This design was run with a modified .lib file in place of the original IHP SG13G2 PDK's. Gate delays, capacitances and power were changed (see the excerpt below), so these are not the results of the original IHP SG13G2. The PDK's .lef, .gds and wire RC files are unchanged.

### src/rtl/reg_rename_file_if.sv
// Decoder read/rename and ROB commit signals of the register rename file.
interface reg_rename_file_if #(
    parameter int REG_ID_BIT    = 5,
    parameter int ROB_WIDTH_BIT = 4
);
    logic                     rdy_in;
    logic [REG_ID_BIT-1:0]    rs1_id;
    logic [REG_ID_BIT-1:0]    rs2_id;
    logic [31:0]              rs1_value;
    logic [31:0]              rs2_value;
    logic                     rs1_busy;
    logic                     rs2_busy;
    logic [ROB_WIDTH_BIT-1:0] rs1_tag;
    logic [ROB_WIDTH_BIT-1:0] rs2_tag;
    logic                     rename_en;
    logic [REG_ID_BIT-1:0]    rename_rd;
    logic [ROB_WIDTH_BIT-1:0] rename_rob_id;
    logic                     write_en;
    logic [REG_ID_BIT-1:0]    reg_id;
    logic [ROB_WIDTH_BIT-1:0] rob_id;
    logic [31:0]              value_out;
    logic                     clear_all;

    modport master (
        output rdy_in, rs1_id, rs2_id, rename_en, rename_rd, rename_rob_id,
               write_en, reg_id, rob_id, value_out, clear_all,
        input  rs1_value, rs2_value, rs1_busy, rs2_busy, rs1_tag, rs2_tag
    );

    modport slave (
        input  rdy_in, rs1_id, rs2_id, rename_en, rename_rd, rename_rob_id,
               write_en, reg_id, rob_id, value_out, clear_all,
        output rs1_value, rs2_value, rs1_busy, rs2_busy, rs1_tag, rs2_tag
    );
endinterface

### src/rtl/reg_rename_file.sv
// Architectural register file with per-register rename tag, commit-port
// write-back, same-cycle commit bypass on reads, and mispredict flush.
module reg_rename_file #(
    parameter int REG_ID_BIT    = 5,
    parameter int ROB_WIDTH_BIT = 4
) (
    input  logic               clk_in,
    input  logic               rst_in,
    reg_rename_file_if.slave   bus
);
    localparam int NREG = 2 ** REG_ID_BIT;

    typedef struct packed {
        logic [31:0]              value;
        logic                     busy;
        logic [ROB_WIDTH_BIT-1:0] tag;
    } rd_t;

    logic [31:0]              val_q [NREG];
    logic [31:0]              val_d [NREG];
    logic [NREG-1:0]          busy_q;
    logic [NREG-1:0]          busy_d;
    logic [ROB_WIDTH_BIT-1:0] tag_q [NREG];
    logic [ROB_WIDTH_BIT-1:0] tag_d [NREG];

    rd_t rd1;
    rd_t rd2;

    // A commit whose tag still owns the register is forwarded straight to the reader.
    function automatic rd_t rd_port(input logic [REG_ID_BIT-1:0] id);
        rd_t r;
        r.value = val_q[id];
        r.busy  = busy_q[id];
        r.tag   = tag_q[id];
        if (id == '0) begin
            r = '0;
        end else if (bus.write_en && bus.reg_id == id && busy_q[id] &&
                     tag_q[id] == bus.rob_id) begin
            r.value = bus.value_out;
            r.busy  = 1'b0;
        end
        return r;
    endfunction

    always_comb begin
        rd1 = rd_port(bus.rs1_id);
        rd2 = rd_port(bus.rs2_id);
    end

    assign bus.rs1_value = rd1.value;
    assign bus.rs1_busy  = rd1.busy;
    assign bus.rs1_tag   = rd1.tag;
    assign bus.rs2_value = rd2.value;
    assign bus.rs2_busy  = rd2.busy;
    assign bus.rs2_tag   = rd2.tag;

    // Rename is applied after commit so a same-cycle rename owns busy/tag.
    always_comb begin
        val_d  = val_q;
        busy_d = busy_q;
        tag_d  = tag_q;
        if (bus.rdy_in) begin
            if (bus.clear_all) begin
                busy_d = '0;
            end else begin
                if (bus.write_en && bus.reg_id != '0) begin
                    val_d[bus.reg_id] = bus.value_out;
                    if (tag_q[bus.reg_id] == bus.rob_id) begin
                        busy_d[bus.reg_id] = 1'b0;
                    end
                end
                if (bus.rename_en && bus.rename_rd != '0) begin
                    busy_d[bus.rename_rd] = 1'b1;
                    tag_d[bus.rename_rd]  = bus.rename_rob_id;
                end
            end
        end
    end

    always_ff @(posedge clk_in or negedge rst_in) begin
        if (!rst_in) begin
            for (int i = 0; i < NREG; i++) begin
                val_q[i] <= '0;
                tag_q[i] <= '0;
            end
            busy_q <= '0;
        end else begin
            val_q  <= val_d;
            busy_q <= busy_d;
            tag_q  <= tag_d;
        end
    end
endmodule

### src/flat_wrapper.sv
// flat-port wrapper written by rule: the top's interface ports become plain ports
module reg_rename_file_flat 
#(
    parameter int REG_ID_BIT    = 5,
    parameter int ROB_WIDTH_BIT = 4
)
  (clk_in, rst_in, bus_rdy_in, bus_rs1_id, bus_rs2_id, bus_rename_en, bus_rename_rd, bus_rename_rob_id, bus_write_en, bus_reg_id, bus_rob_id, bus_value_out, bus_clear_all, bus_rs1_value, bus_rs2_value, bus_rs1_busy, bus_rs2_busy, bus_rs1_tag, bus_rs2_tag);
  reg_rename_file_if #(.REG_ID_BIT(REG_ID_BIT), .ROB_WIDTH_BIT(ROB_WIDTH_BIT)) bus_i ();
  input  logic clk_in;
  input  logic rst_in;
  input wire logic [$bits(bus_i.rdy_in)-1:0] bus_rdy_in;
  input wire logic [$bits(bus_i.rs1_id)-1:0] bus_rs1_id;
  input wire logic [$bits(bus_i.rs2_id)-1:0] bus_rs2_id;
  input wire logic [$bits(bus_i.rename_en)-1:0] bus_rename_en;
  input wire logic [$bits(bus_i.rename_rd)-1:0] bus_rename_rd;
  input wire logic [$bits(bus_i.rename_rob_id)-1:0] bus_rename_rob_id;
  input wire logic [$bits(bus_i.write_en)-1:0] bus_write_en;
  input wire logic [$bits(bus_i.reg_id)-1:0] bus_reg_id;
  input wire logic [$bits(bus_i.rob_id)-1:0] bus_rob_id;
  input wire logic [$bits(bus_i.value_out)-1:0] bus_value_out;
  input wire logic [$bits(bus_i.clear_all)-1:0] bus_clear_all;
  output wire logic [$bits(bus_i.rs1_value)-1:0] bus_rs1_value;
  output wire logic [$bits(bus_i.rs2_value)-1:0] bus_rs2_value;
  output wire logic [$bits(bus_i.rs1_busy)-1:0] bus_rs1_busy;
  output wire logic [$bits(bus_i.rs2_busy)-1:0] bus_rs2_busy;
  output wire logic [$bits(bus_i.rs1_tag)-1:0] bus_rs1_tag;
  output wire logic [$bits(bus_i.rs2_tag)-1:0] bus_rs2_tag;
  assign bus_i.rdy_in = bus_rdy_in;
  assign bus_i.rs1_id = bus_rs1_id;
  assign bus_i.rs2_id = bus_rs2_id;
  assign bus_i.rename_en = bus_rename_en;
  assign bus_i.rename_rd = bus_rename_rd;
  assign bus_i.rename_rob_id = bus_rename_rob_id;
  assign bus_i.write_en = bus_write_en;
  assign bus_i.reg_id = bus_reg_id;
  assign bus_i.rob_id = bus_rob_id;
  assign bus_i.value_out = bus_value_out;
  assign bus_i.clear_all = bus_clear_all;
  assign bus_rs1_value = bus_i.rs1_value;
  assign bus_rs2_value = bus_i.rs2_value;
  assign bus_rs1_busy = bus_i.rs1_busy;
  assign bus_rs2_busy = bus_i.rs2_busy;
  assign bus_rs1_tag = bus_i.rs1_tag;
  assign bus_rs2_tag = bus_i.rs2_tag;
  reg_rename_file #(.REG_ID_BIT(REG_ID_BIT), .ROB_WIDTH_BIT(ROB_WIDTH_BIT)) u_core (.clk_in(clk_in), .rst_in(rst_in), .bus(bus_i));
endmodule
### config.mk
export PLATFORM = ihp-sg13g2
export DESIGN_NAME = reg_rename_file_flat
export DESIGN_NICKNAME = d
export VERILOG_FILES = /design/src/rtl/reg_rename_file_if.sv /design/src/rtl/reg_rename_file.sv /design/src/flat_wrapper.sv
export SDC_FILE = /design/constraint.sdc
export NUM_CORES = 2
export LEC_CHECK = 0
export BUFFER_PORTS_ARGS = -buffer_cell sg13g2_buf_4
export CORE_ASPECT_RATIO = 0.75
export CORE_MARGIN = 25
export CORE_UTILIZATION = 62
export DETAILED_ROUTE_END_ITERATION = 7
export LIB_FILES = /design/modified/sg13g2_stdcell_typ_1p20V_25C.lib
export PLACE_DENSITY = 0.87
export SYNTH_ARGS = -nofsm -noshare
export SYNTH_HDL_FRONTEND = slang
export SYNTH_SLANG_ARGS = --single-unit
### constraint.sdc
create_clock -name clk_in -period 1.9 [get_ports clk_in]
set_clock_uncertainty 0.05 [all_clocks]
set_input_delay 0.19 -clock clk_in [delete_from_list [all_inputs] [get_ports clk_in]]
set_output_delay 0.19 -clock clk_in [all_outputs]
set_load 0.01 [all_outputs]
### ihp-sg13g2_excerpts/config.mk
# Excerpt of ihp-sg13g2/config.mk
# A value set with ?= is a default, which the design's own settings replace.
export DONT_USE_CELLS += \
sg13g2_lgcp_1 \
sg13g2_sighold \
sg13g2_slgcp_1 \
sg13g2_dfrbp_2
export IO_PLACER_V ?= Metal2
export IO_PLACER_H ?= Metal3
export CORE_MARGIN ?= 17.5
export PLACE_DENSITY ?= 0.65
export MIN_ROUTING_LAYER    ?= Metal2
export MAX_ROUTING_LAYER    ?= Metal5
### ihp-sg13g2_excerpts/tech.lef
# Excerpt of ihp-sg13g2/lef/sg13g2_tech.lef
LAYER Metal1
  TYPE ROUTING ;
  DIRECTION HORIZONTAL ;
  PITCH 0.42 ;
  WIDTH 0.16 ;
END Metal1
LAYER Metal2
  TYPE ROUTING ;
  DIRECTION VERTICAL ;
  PITCH 0.48 ;
  WIDTH 0.20 ;
END Metal2
LAYER Metal3
  TYPE ROUTING ;
  DIRECTION HORIZONTAL ;
  PITCH 0.42 ;
  WIDTH 0.20 ;
END Metal3
LAYER Metal4
  TYPE ROUTING ;
  DIRECTION VERTICAL ;
  PITCH 0.48 ;
  WIDTH 0.20 ;
END Metal4
LAYER Metal5
  TYPE ROUTING ;
  DIRECTION HORIZONTAL ;
  PITCH 0.42 ;
  WIDTH 0.20 ;
END Metal5
# Excerpt of ihp-sg13g2/lef/sg13g2_stdcell.lef
SITE CoreSite
  CLASS CORE ;
  SIZE 0.48 BY 3.78 ;
END CoreSite
### ihp-sg13g2_excerpts/setRC.tcl
# Excerpt of ihp-sg13g2/setRC.tcl
# kohm/um and pF/um, for estimates until the routed wires are extracted.
set_layer_rc -layer Metal2 -resistance 2.53519E-03 -capacitance 1.69121E-04
set_layer_rc -layer Metal3 -resistance 1.54329E-03 -capacitance 1.82832E-04
set_layer_rc -layer Metal4 -resistance 6.31424E-04 -capacitance 1.66454E-04
set_layer_rc -layer Metal5 -resistance 6.84051E-04 -capacitance 8.57431E-05
set_wire_rc -signal -resistance 2.07259E-03 -capacitance 1.73072E-04
set_wire_rc -clock -resistance 2.48603E-03 -capacitance 1.44812E-04
### ihp-sg13g2_excerpts/modified/cells.lib
/* Modified .lib (not the original IHP SG13G2 values) */
/* Excerpt of the modified library that the flow read. Cells: for some kinds of gate, the type with
   the most total area after synthesis. Some cells of the worst setup path after synthesis are
   included. Some of that path's arcs have their delay table, with only the index points near the
   path's slews and loads. Of an arc's conditions, only those that set its delay on the path are
   kept. Further tables are examples, with their first few index points only. Other cells,
   attributes and tables are omitted. */
/* /design/modified/sg13g2_stdcell_typ_1p20V_25C.lib (modified) */
library (sg13g2_stdcell_typ_1p20V_25C) {
  delay_model : table_lookup;
  capacitive_load_unit (1,pf);
  leakage_power_unit : "1pW";
  time_unit : "1ns";
  voltage_unit : "1V";
  input_threshold_pct_fall : 50;
  input_threshold_pct_rise : 50;
  nom_voltage : 1.2;
  output_threshold_pct_fall : 50;
  output_threshold_pct_rise : 50;
  slew_lower_threshold_pct_fall : 20;
  slew_lower_threshold_pct_rise : 20;
  slew_upper_threshold_pct_fall : 80;
  slew_upper_threshold_pct_rise : 80;
  power_lut_template (POWER_7x7ds1) {
    variable_1 : input_transition_time;
    variable_2 : total_output_net_capacitance;
  }
  lu_table_template (TIMING_DELAY_7x7ds1) {
    variable_1 : input_net_transition;
    variable_2 : total_output_net_capacitance;
  }
  power_lut_template (passive_POWER_7x1ds1) {
    variable_1 : input_transition_time;
  }
  cell (sg13g2_a221oi_1) {
    area : 14.5152;
    cell_leakage_power : 200.477;
    pin (Y) {
      direction : "output";
      function : "!((A1*A2)+(B1*B2)+C1)";
      timing () {
        related_pin : "A2";
        timing_sense : negative_unate;
        timing_type : combinational;
        when : "(A1 * B1 * !B2 * !C1)";
        cell_rise (TIMING_DELAY_7x7ds1) {
          index_1 ("0.0186, 0.0966");
          index_2 ("0.001, 0.0234");
          values ( \
            "0.107945, 0.289634", \
            "0.135488, 0.318321" \
          );
        }
      }
    }
    pin (A1) {
      direction : "input";
      capacitance : 0.00317421;
    }
    pin (A2) {
      direction : "input";
      capacitance : 0.00321264;
    }
    pin (B1) {
      direction : "input";
      capacitance : 0.00312925;
    }
    pin (B2) {
      direction : "input";
      capacitance : 0.00323203;
    }
    pin (C1) {
      direction : "input";
      capacitance : 0.00305581;
    }
  }
  cell (sg13g2_and2_1) {
    area : 9.072;
    cell_leakage_power : 137.61;
    pin (X) {
      direction : "output";
      function : "(A*B)";
    }
    pin (A) {
      direction : "input";
      capacitance : 0.00233916;
    }
    pin (B) {
      direction : "input";
      capacitance : 0.00233323;
    }
  }
  cell (sg13g2_and4_1) {
    area : 14.5152;
    pin (X) {
      direction : "output";
      function : "(A*B*C*D)";
      timing () {
        related_pin : "B";
        timing_sense : positive_unate;
        timing_type : combinational;
        cell_rise (TIMING_DELAY_7x7ds1) {
          index_1 ("0.0186, 0.0966, 0.174");
          index_2 ("0.001, 0.0234");
          values ( \
            "0.0995147, 0.164422", \
            "0.122496, 0.187625", \
            "0.140837, 0.207106" \
          );
        }
      }
    }
    pin (A) {
      direction : "input";
      capacitance : 0.00218019;
    }
    pin (B) {
      direction : "input";
      capacitance : 0.00229613;
    }
    pin (C) {
      direction : "input";
      capacitance : 0.00229189;
    }
    pin (D) {
      direction : "input";
      capacitance : 0.00229922;
    }
  }
  cell (sg13g2_buf_1) {
    area : 7.2576;
    cell_leakage_power : 103.698;
    pin (X) {
      direction : "output";
      function : "A";
      internal_power () {
        related_pin : "A";
        rise_power (POWER_7x7ds1) {
          index_1 ("0.0186, 0.0966, 0.174");
          index_2 ("0.001, 0.0234");
          values ( \
            "0.00480011, 0.00514451", \
            "0.00457216, 0.00485445", \
            "0.00460407, 0.00481116" \
          );
        }
      }
    }
    pin (A) {
      direction : "input";
      capacitance : 0.00230866;
    }
  }
  cell (sg13g2_buf_8) {
    area : 23.5872;
    pin (X) {
      direction : "output";
      function : "A";
      timing () {
        related_pin : "A";
        timing_sense : positive_unate;
        timing_type : combinational;
        cell_rise (TIMING_DELAY_7x7ds1) {
          index_1 ("0.0186, 0.0966");
          index_2 ("0.001, 0.1872");
          values ( \
            "0.0480485, 0.110691", \
            "0.0805635, 0.144218" \
          );
        }
      }
    }
    pin (A) {
      direction : "input";
      capacitance : 0.0087371;
    }
  }
  cell (sg13g2_dfrbpq_1) {
    area : 48.9888;
    cell_leakage_power : 704.512;
    pin (Q) {
      direction : "output";
      function : "IQ";
      timing () {
        related_pin : "CLK";
        timing_sense : non_unate;
        timing_type : rising_edge;
        cell_rise (TIMING_DELAY_7x7ds1) {
          index_1 ("0.0186, 0.0966, 0.174");
          index_2 ("0.001, 0.0234");
          values ( \
            "0.134428, 0.190538", \
            "0.166739, 0.223344", \
            "0.188815, 0.245315" \
          );
        }
      }
    }
    pin (CLK) {
      direction : "input";
      capacitance : 0.00312974;
      internal_power () {
        rise_power (passive_POWER_7x1ds1) {
          index_1 ("0.0186, 0.0966, 0.174");
          values ( \
            "0.00662808, 0.0063963, 0.00641214" \
          );
        }
      }
    }
    pin (D) {
      direction : "input";
      capacitance : 0.00160417;
    }
    pin (RESET_B) {
      direction : "input";
      capacitance : 0.00574793;
    }
    ff (IQ,IQN) {
      clear : "RESET_B'";
      clocked_on : "CLK";
      next_state : "D";
    }
  }
  cell (sg13g2_inv_1) {
    area : 5.4432;
    cell_leakage_power : 107.105;
    pin (Y) {
      direction : "output";
      function : "!(A)";
      timing () {
        related_pin : "A";
        timing_sense : negative_unate;
        timing_type : combinational;
        cell_rise (TIMING_DELAY_7x7ds1) {
          index_1 ("0.0186, 0.0966");
          index_2 ("0.001, 0.0234, 0.039");
          values ( \
            "0.0170687, 0.0704644, 0.106354", \
            "0.0330617, 0.105725, 0.143044" \
          );
        }
      }
    }
    pin (A) {
      direction : "input";
      capacitance : 0.00212191;
    }
  }
  cell (sg13g2_mux2_1) {
    area : 18.144;
    cell_leakage_power : 270.973;
    pin (X) {
      direction : "output";
      function : "(!S*A0)+(S*A1)";
      internal_power () {
        related_pin : "S";
        rise_power (POWER_7x7ds1) {
          index_1 ("0.0186, 0.0966");
          index_2 ("0.001, 0.0234, 0.039");
          values ( \
            "0.00780602, 0.00813334, 0.00815699", \
            "0.00772747, 0.00803819, 0.00808841" \
          );
        }
      }
    }
    pin (A0) {
      direction : "input";
      capacitance : 0.00275274;
    }
    pin (A1) {
      direction : "input";
      capacitance : 0.00285576;
    }
    pin (S) {
      direction : "input";
      capacitance : 0.00499981;
    }
  }
  cell (sg13g2_mux4_1) {
    area : 38.1024;
    pin (X) {
      direction : "output";
      function : "(A0*(!S0*!S1))+(A1*(S0*!S1))+(A2*(!S0*S1))+(A3*(S0*S1))";
      timing () {
        related_pin : "S0";
        timing_sense : negative_unate;
        timing_type : combinational;
        when : "(A2 * !A3 * S1)";
        cell_fall (TIMING_DELAY_7x7ds1) {
          index_1 ("0.0186, 0.0966");
          index_2 ("0.001, 0.0234");
          values ( \
            "0.218215, 0.308872", \
            "0.262559, 0.353059" \
          );
        }
      }
    }
    pin (A0) {
      direction : "input";
      capacitance : 0.00275458;
    }
    pin (A1) {
      direction : "input";
      capacitance : 0.00273214;
    }
    pin (A2) {
      direction : "input";
      capacitance : 0.00275324;
    }
    pin (A3) {
      direction : "input";
      capacitance : 0.00281438;
    }
    pin (S0) {
      direction : "input";
      capacitance : 0.00816629;
    }
    pin (S1) {
      direction : "input";
      capacitance : 0.00496787;
    }
  }
  cell (sg13g2_nand2_1) {
    area : 7.2576;
    cell_leakage_power : 145.43;
    pin (Y) {
      direction : "output";
      function : "!(A*B)";
    }
    pin (A) {
      direction : "input";
      capacitance : 0.0031168;
    }
    pin (B) {
      direction : "input";
      capacitance : 0.00321637;
    }
  }
  cell (sg13g2_nand4_1) {
    area : 10.8864;
    pin (Y) {
      direction : "output";
      function : "!(A*B*C*D)";
      timing () {
        related_pin : "D";
        timing_sense : negative_unate;
        timing_type : combinational;
        cell_fall (TIMING_DELAY_7x7ds1) {
          index_1 ("0.0966, 0.174");
          index_2 ("0.001, 0.0234, 0.039");
          values ( \
            "0.091387, 0.243587, 0.346832", \
            "0.10626, 0.263286, 0.366983" \
          );
        }
      }
    }
    pin (A) {
      direction : "input";
      capacitance : 0.00310071;
    }
    pin (B) {
      direction : "input";
      capacitance : 0.00325117;
    }
    pin (C) {
      direction : "input";
      capacitance : 0.0032714;
    }
    pin (D) {
      direction : "input";
      capacitance : 0.00323929;
    }
  }
  cell (sg13g2_nor2b_1) {
    area : 9.072;
    cell_leakage_power : 166.73;
    pin (Y) {
      direction : "output";
      function : "!(A+!B_N)";
      timing () {
        related_pin : "A";
        timing_sense : negative_unate;
        timing_type : combinational;
        cell_rise (TIMING_DELAY_7x7ds1) {
          index_1 ("0.0186, 0.0966");
          index_2 ("0.001, 0.0234, 0.039");
          values ( \
            "0.0293173, 0.139513, 0.214352", \
            "0.0483509, 0.168789, 0.243724" \
          );
        }
      }
    }
    pin (A) {
      direction : "input";
      capacitance : 0.00315736;
    }
    pin (B_N) {
      direction : "input";
      capacitance : 0.0024472;
    }
  }
  cell (sg13g2_o21ai_1) {
    area : 9.072;
    cell_leakage_power : 203.89;
    pin (Y) {
      direction : "output";
      function : "!((A1+A2)*B1)";
      timing () {
        related_pin : "A1";
        timing_sense : negative_unate;
        timing_type : combinational;
        cell_rise (TIMING_DELAY_7x7ds1) {
          index_1 ("0.0186, 0.0966");
          index_2 ("0.001, 0.0234, 0.039");
          values ( \
            "0.0407733, 0.136412, 0.2019", \
            "0.0581625, 0.15618, 0.22184" \
          );
        }
      }
    }
    pin (A1) {
      direction : "input";
      capacitance : 0.00293325;
    }
    pin (A2) {
      direction : "input";
      capacitance : 0.00290632;
    }
    pin (B1) {
      direction : "input";
      capacitance : 0.00279238;
    }
  }
  cell (sg13g2_or2_1) {
    area : 9.072;
    cell_leakage_power : 165.449;
    pin (X) {
      direction : "output";
      function : "(A+B)";
      timing () {
        related_pin : "A";
        timing_sense : positive_unate;
        timing_type : combinational;
        cell_rise (TIMING_DELAY_7x7ds1) {
          index_1 ("0.0186, 0.0966");
          index_2 ("0.001, 0.0234, 0.039");
          values ( \
            "0.0417114, 0.0905323, 0.122673", \
            "0.0692125, 0.118421, 0.1506" \
          );
        }
      }
    }
    pin (A) {
      direction : "input";
      capacitance : 0.00237;
    }
    pin (B) {
      direction : "input";
      capacitance : 0.00220524;
    }
  }
  cell (sg13g2_xnor2_1) {
    area : 14.5152;
    pin (Y) {
      direction : "output";
      function : "!(A^B)";
      timing () {
        related_pin : "B";
        timing_sense : non_unate;
        timing_type : combinational;
        cell_rise (TIMING_DELAY_7x7ds1) {
          index_1 ("0.0186, 0.0966, 0.174");
          index_2 ("0.001, 0.0234");
          values ( \
            "0.0311124, 0.118939", \
            "0.0497898, 0.142707", \
            "0.0615035, 0.165328" \
          );
        }
      }
    }
    pin (A) {
      direction : "input";
      capacitance : 0.00466609;
    }
    pin (B) {
      direction : "input";
      capacitance : 0.0042233;
    }
  }
  cell (sg13g2_xor2_1) {
    area : 14.5152;
    cell_leakage_power : 238.414;
    pin (X) {
      direction : "output";
      function : "(A^B)";
    }
    pin (A) {
      direction : "input";
      capacitance : 0.00476857;
    }
    pin (B) {
      direction : "input";
      capacitance : 0.00426256;
    }
  }
}
# results with the modified .lib
## The excerpt's cells in the synthesized netlist

Instances and area:

| library cell | count | area of all instances (µm²) |
|---|---|---|
| dfrbpq_1 | 1148 | 56239.1 |
| mux2_1 | 1444 | 26199.9 |
| mux4_1 | 542 | 20651.5 |
| buf_1 | 249 | 1807.1 |
| a221oi_1 | 103 | 1495.1 |
| nor2b_1 | 117 | 1061.4 |
| nand2_1 | 146 | 1059.6 |
| o21ai_1 | 103 | 934.4 |
| buf_8 | 33 | 778.4 |
| inv_1 | 62 | 337.5 |
| xor2_1 | 13 | 188.7 |
| nand4_1 | 14 | 152.4 |
| and2_1 | 16 | 145.2 |
| xnor2_1 | 8 | 116.1 |
| and4_1 | 6 | 87.1 |
| or2_1 | 8 | 72.6 |
| types not in the excerpt (21) | 620 | 6982.5 |
| all cells | 4632 | 118308.6 |

## Slew, load and delay along the worst setup path after synthesis

No wires, ideal clock.

| launch | value |
|---|---|
| path kind | input port to output port |
| arrival at the input port | 0.1900 ns |

Arc by arc:

| library cell | arc | edges | input transition (ns) | output load (pF) | arc delay (ns) |
|---|---|---|---|---|---|
| buf_16 | A->X | rise->rise | 0.0000 | 0.0638 | 0.0511 |
| buf_16 | A->X | rise->rise | 0.0249 | 0.0922 | 0.0663 |
| buf_16 | A->X | rise->rise | 0.0317 | 0.0673 | 0.0649 |
| mux4_1 | S0->X | rise->fall | 0.0268 | 0.0032 | 0.2316 |
| a221oi_1 | A2->Y | fall->rise | 0.0437 | 0.0034 | 0.1361 |
| nand4_1 | D->Y | rise->fall | 0.1021 | 0.0142 | 0.1824 |
| xnor2_1 | B->Y | fall->rise | 0.1597 | 0.0023 | 0.0654 |
| and4_1 | B->X | rise->rise | 0.0487 | 0.0089 | 0.1312 |
| buf_8 | A->X | rise->rise | 0.0479 | 0.0682 | 0.0830 |
| buf_16 | A->X | rise->rise | 0.0412 | 0.0505 | 0.0660 |
| mux2_1 | S->X | rise->fall | 0.0236 | 0.0100 | 0.1874 |

| end of the path | value |
|---|---|
| arrival time | 1.4553 ns |
| data required time | 1.6600 ns |
| path slack | 0.2047 ns |

# results with the modified .lib
==> summary.md <==
| Metric | Value |
|---|---|
| RD Place Congestion | `0.5372` |
| Tot GR Track Use | `15.53%` |
| Routed WL | `296800 um` |
| Max Cap Violations | `0` |
| P_sw | `0.01208 W` |
| N_diodes | `0` |
| Initial core utilization | `62.79%` |
| Violated checks | `max-fanout violations, negative setup slack` |
| Largest cells by area after synthesis | `dfrbpq_1, mux2_1, mux4_1` |
| Largest net degree at the start of global routing | `17` |
| Synth top area share | `47.54%` |
| Final Worst Setup Slack | `-327.0 ps` |
| Library cells used by synthesis | `37` |
| TritonRoute pass-1 iters | `7` |
| CP endpoint kind | `output pin` |
| WL/cell | `53.01 um` |
| CP Class | `reg2out` |
| Initial drt markers | `4178` |
| Clock Path Buffers | `4` |
| Die Wd | `554.4 um` |
| Floorplan core area | `188400 sq um` |
| Yosys warning total | `1` |
| Seq pwr share | `44.7%` |
| Slowest cell delay on critical path | `230 ps` |
| Register area share after synthesis | `47.54%` |
| DIE HEIGHT | `428.3 um` |
| Sw Share | `24.20%` |
| Total power | `0.04992 W` |
| Tapcell count | `0` |
| Die Area | `237500 sq um` |
| Antenna Nets Post-Route | `0` |
| Crit path DAT | `1990 ps` |
| TritonCTS Sinks | `1148` |
| Avg Inst Size Synth | `25.54 sq um` |
| VDD IR-drop max | `0.01529 V` |
| R2R Setup Slk | `280 ps` |
| Leakage | `6956 nW` |
| Clk pwr share | `43.5%` |
| Synth Instances | `4632` |
| Mapped Nets | `4698` |
| Total CTS buffers | `193` |
| Max-fanout violation count | `1` |
| Total grt overflow | `0` |
| # IOs | `140` |
| Comb pwr share | `11.8%` |
| # nets final | `5650` |
| Util after Layout | `71.95%` |
| Vias in the first global route | `47.54k` |
| Top_reg_cell synth | `dfrbpq_1` |
| Residual DRC count | `0` |
| DR vias/cell | `8.415` |
| CP delay by family, top | `multiplexers` |
| Critical path, cell by cell | `mux4_1, mux4_1, mux2_2, nand4_1, nor2_2, and4_2, buf_8, buf_16, buf_16, mux2_2, buf_8` |
| Buf+Inv Stages, Crit Path | `4` |
| Outcome | `complete, but fails checks` |
| Fin. Hold Viols | `0` |
| Max-slew headroom | `81.45%` |
| CP Launch Type | `flip-flop` |
| Leading area contributor after synthesis | `dfrbpq_1` |
| Rows | `99` |
| Share of layout cells above drive strength 1 | `14.45%` |
| Count of input and output buffers | `139` |
| Crit path max-delay cell type | `mux2_2` |
| Highest clock rate | `449.0 MHz` |
| Root Buffer Master | `buf_16` |
| CTS tree | `built` |
| First-pass GRT wire length | `423100 um` |
| Register bit count reported by yosys | `1148` |
| Least-Margin Pin Slew | `465.0 ps` |
| Setup-failing EPs final | `67` |
| P per Cell Area | `368.2 nW/um^2` |
| Initial antenna violation count | `0` |
| Final Critical Period | `2227 ps` |
| Synth top cells by count | `mux2_1, dfrbpq_1, mux4_1, buf_1, buf_2` |
| Syn-to-layout area delta | `14.59%` |
| Critical path fanouts, max | `7` |
| Dominant cell by count in the synthesized netlist | `mux2_1` |
| Period Utilization, post-route | `117.2%` |
| Post-Place Worst Slack | `-491.7 ps` |
| Slew Limit Fails | `0` |
| CTS clk-pin slew, worst paths | `20 ps` |
| H-tree levels | `5` |
| Int Power | `0.03783 W` |
| Hold crit path type | `in2reg` |
| Mapped cell area | `118300 sq um` |
| Final HPWL DP | `213100 um` |
| RSZ-0062 raised after global routing | `true` |
| Total vias in the final route | `47.12k` |
| Worst EP required | `1660 ps` |
| Clock latency on the worst-skew pair | `360 ps` |
==> sequential cells by signal, indices dropped and copies added (netlist names) <==
signal,flops
u_core.tag_q,124
u_core.busy_q,32
u_core.val_q,992
==> power groups by stage <==
stage	clock [W]	sequential [W]	combinational, W
finish	0.0217	0.0223	0.00589
global route	0.0224	0.0224	0.00618
CTS	0.0215	0.0223	0.00577
detailed placement	0	0.0223	0.00560
global placement	0	0.0222	0.00546
floorplan	0	0.0219	0.00393
==> routing by layer <==
layer | part of all wire [%] | wire (um) | global-route usage, %
Metal2 | 46 | 136900 | 35.59
Metal5 | 0.64 | 1889 | 0.2459
Metal3 | 46 | 136300 | 25.72
Metal4 | 7.3 | 21750 | 1.594
==> what timing repair did <==
item,4_1_cts,5_1_grt
setup buffers,37,18
hold buffers,30,0
resized for setup,77,32
cloned,0,0
hold endpoints to repair,85,0
setup endpoints to repair,66,68
pin swaps,13,10
==> logic make-up (layout without fill, tap and decap cells) <==
group / count (synthesis) / after routing / share of synthesized area (%)
mux: 1987 / 1987 / 39.62
compound gates: 332 / 332 / 3.172
xor+xnor: 21 / 21 / 0.2576
simple gates: 499 / 499 / 3.635
flops: 1148 / 1148 / 47.54
buf+inv: 645 / 1612 / 5.782
==> cell usage in the layout, fill, tap and decap left out, types with 11 or more instances in the layout <==
cell type,instances
a21o_1,11
a21oi_1,36
a221oi_1,103
a22oi_1,79
and2_1,16
buf_1,781
buf_16,226
buf_2,207
buf_4,199
buf_8,103
dfrbpq_1,1099
dfrbpq_2,49
dlygate4sd3_1,30
inv_1,62
mux2_1,1437
mux4_1,542
nand2_1,146
nand2b_1,19
nand3_1,19
nand4_1,14
nor2_1,83
nor2b_1,117
nor3_1,37
nor4_1,12
o21ai_1,103
xor2_1,13
==> through the flow <==
step	cells	area, sq um	setup TNS [ps]	hold slack [ps]
after global placement	5316	124500	-23520	184.5
after CTS	5592	135400	-21690	0.2227
after global routing	5599	135600	-27120	13.19
after detailed placement	5316	124500	-25570	184.9
final	5599	135600	-17120	70.99
after floorplan	4632	118300	0	169.2
==> final timing paths <==
check / startpoint / endpoint / cells after the start
max: u_core.busy_q[6]$_DFFE_PN0P_ / bus_rs2_value[6] / 11
min: bus_rename_rd[3] / u_core.busy_q[7]$_DFFE_PN0P_ / 4
max reg2reg: u_core.tag_q[39]$_DFFE_PN0P_ / u_core.busy_q[16]$_DFFE_PN0P_ / 11
min reg2reg: u_core.busy_q[23]$_DFFE_PN0P_ / u_core.busy_q[23]$_DFFE_PN0P_ / 2
max in group asynchronous: rst_in / u_core.val_q[323]$_DFFE_PN0P_ / 6
min in group asynchronous: rst_in / u_core.tag_q[14]$_DFFE_PN0P_ / 2
==> layout make-up <==
type / instances / area (sq um)
Sequential cell: 1148 / 56330
Multi-Input combinational cell: 2839 / 55260
Fill cell: 6752 / 52860
Timing Repair Buffer: 1337 / 14130
Clock buffer: 209 / 9480
Inverter: 65 / 359.3
Clock inverter: 1 / 18.14
==> worst min-delay path, cell delays in order <==
cell	delay (ps)
buf_4	80
nor4_2	80
inv_1	60
o21ai_1	30
Note: power is estimated with default switching activity, not from simulation.
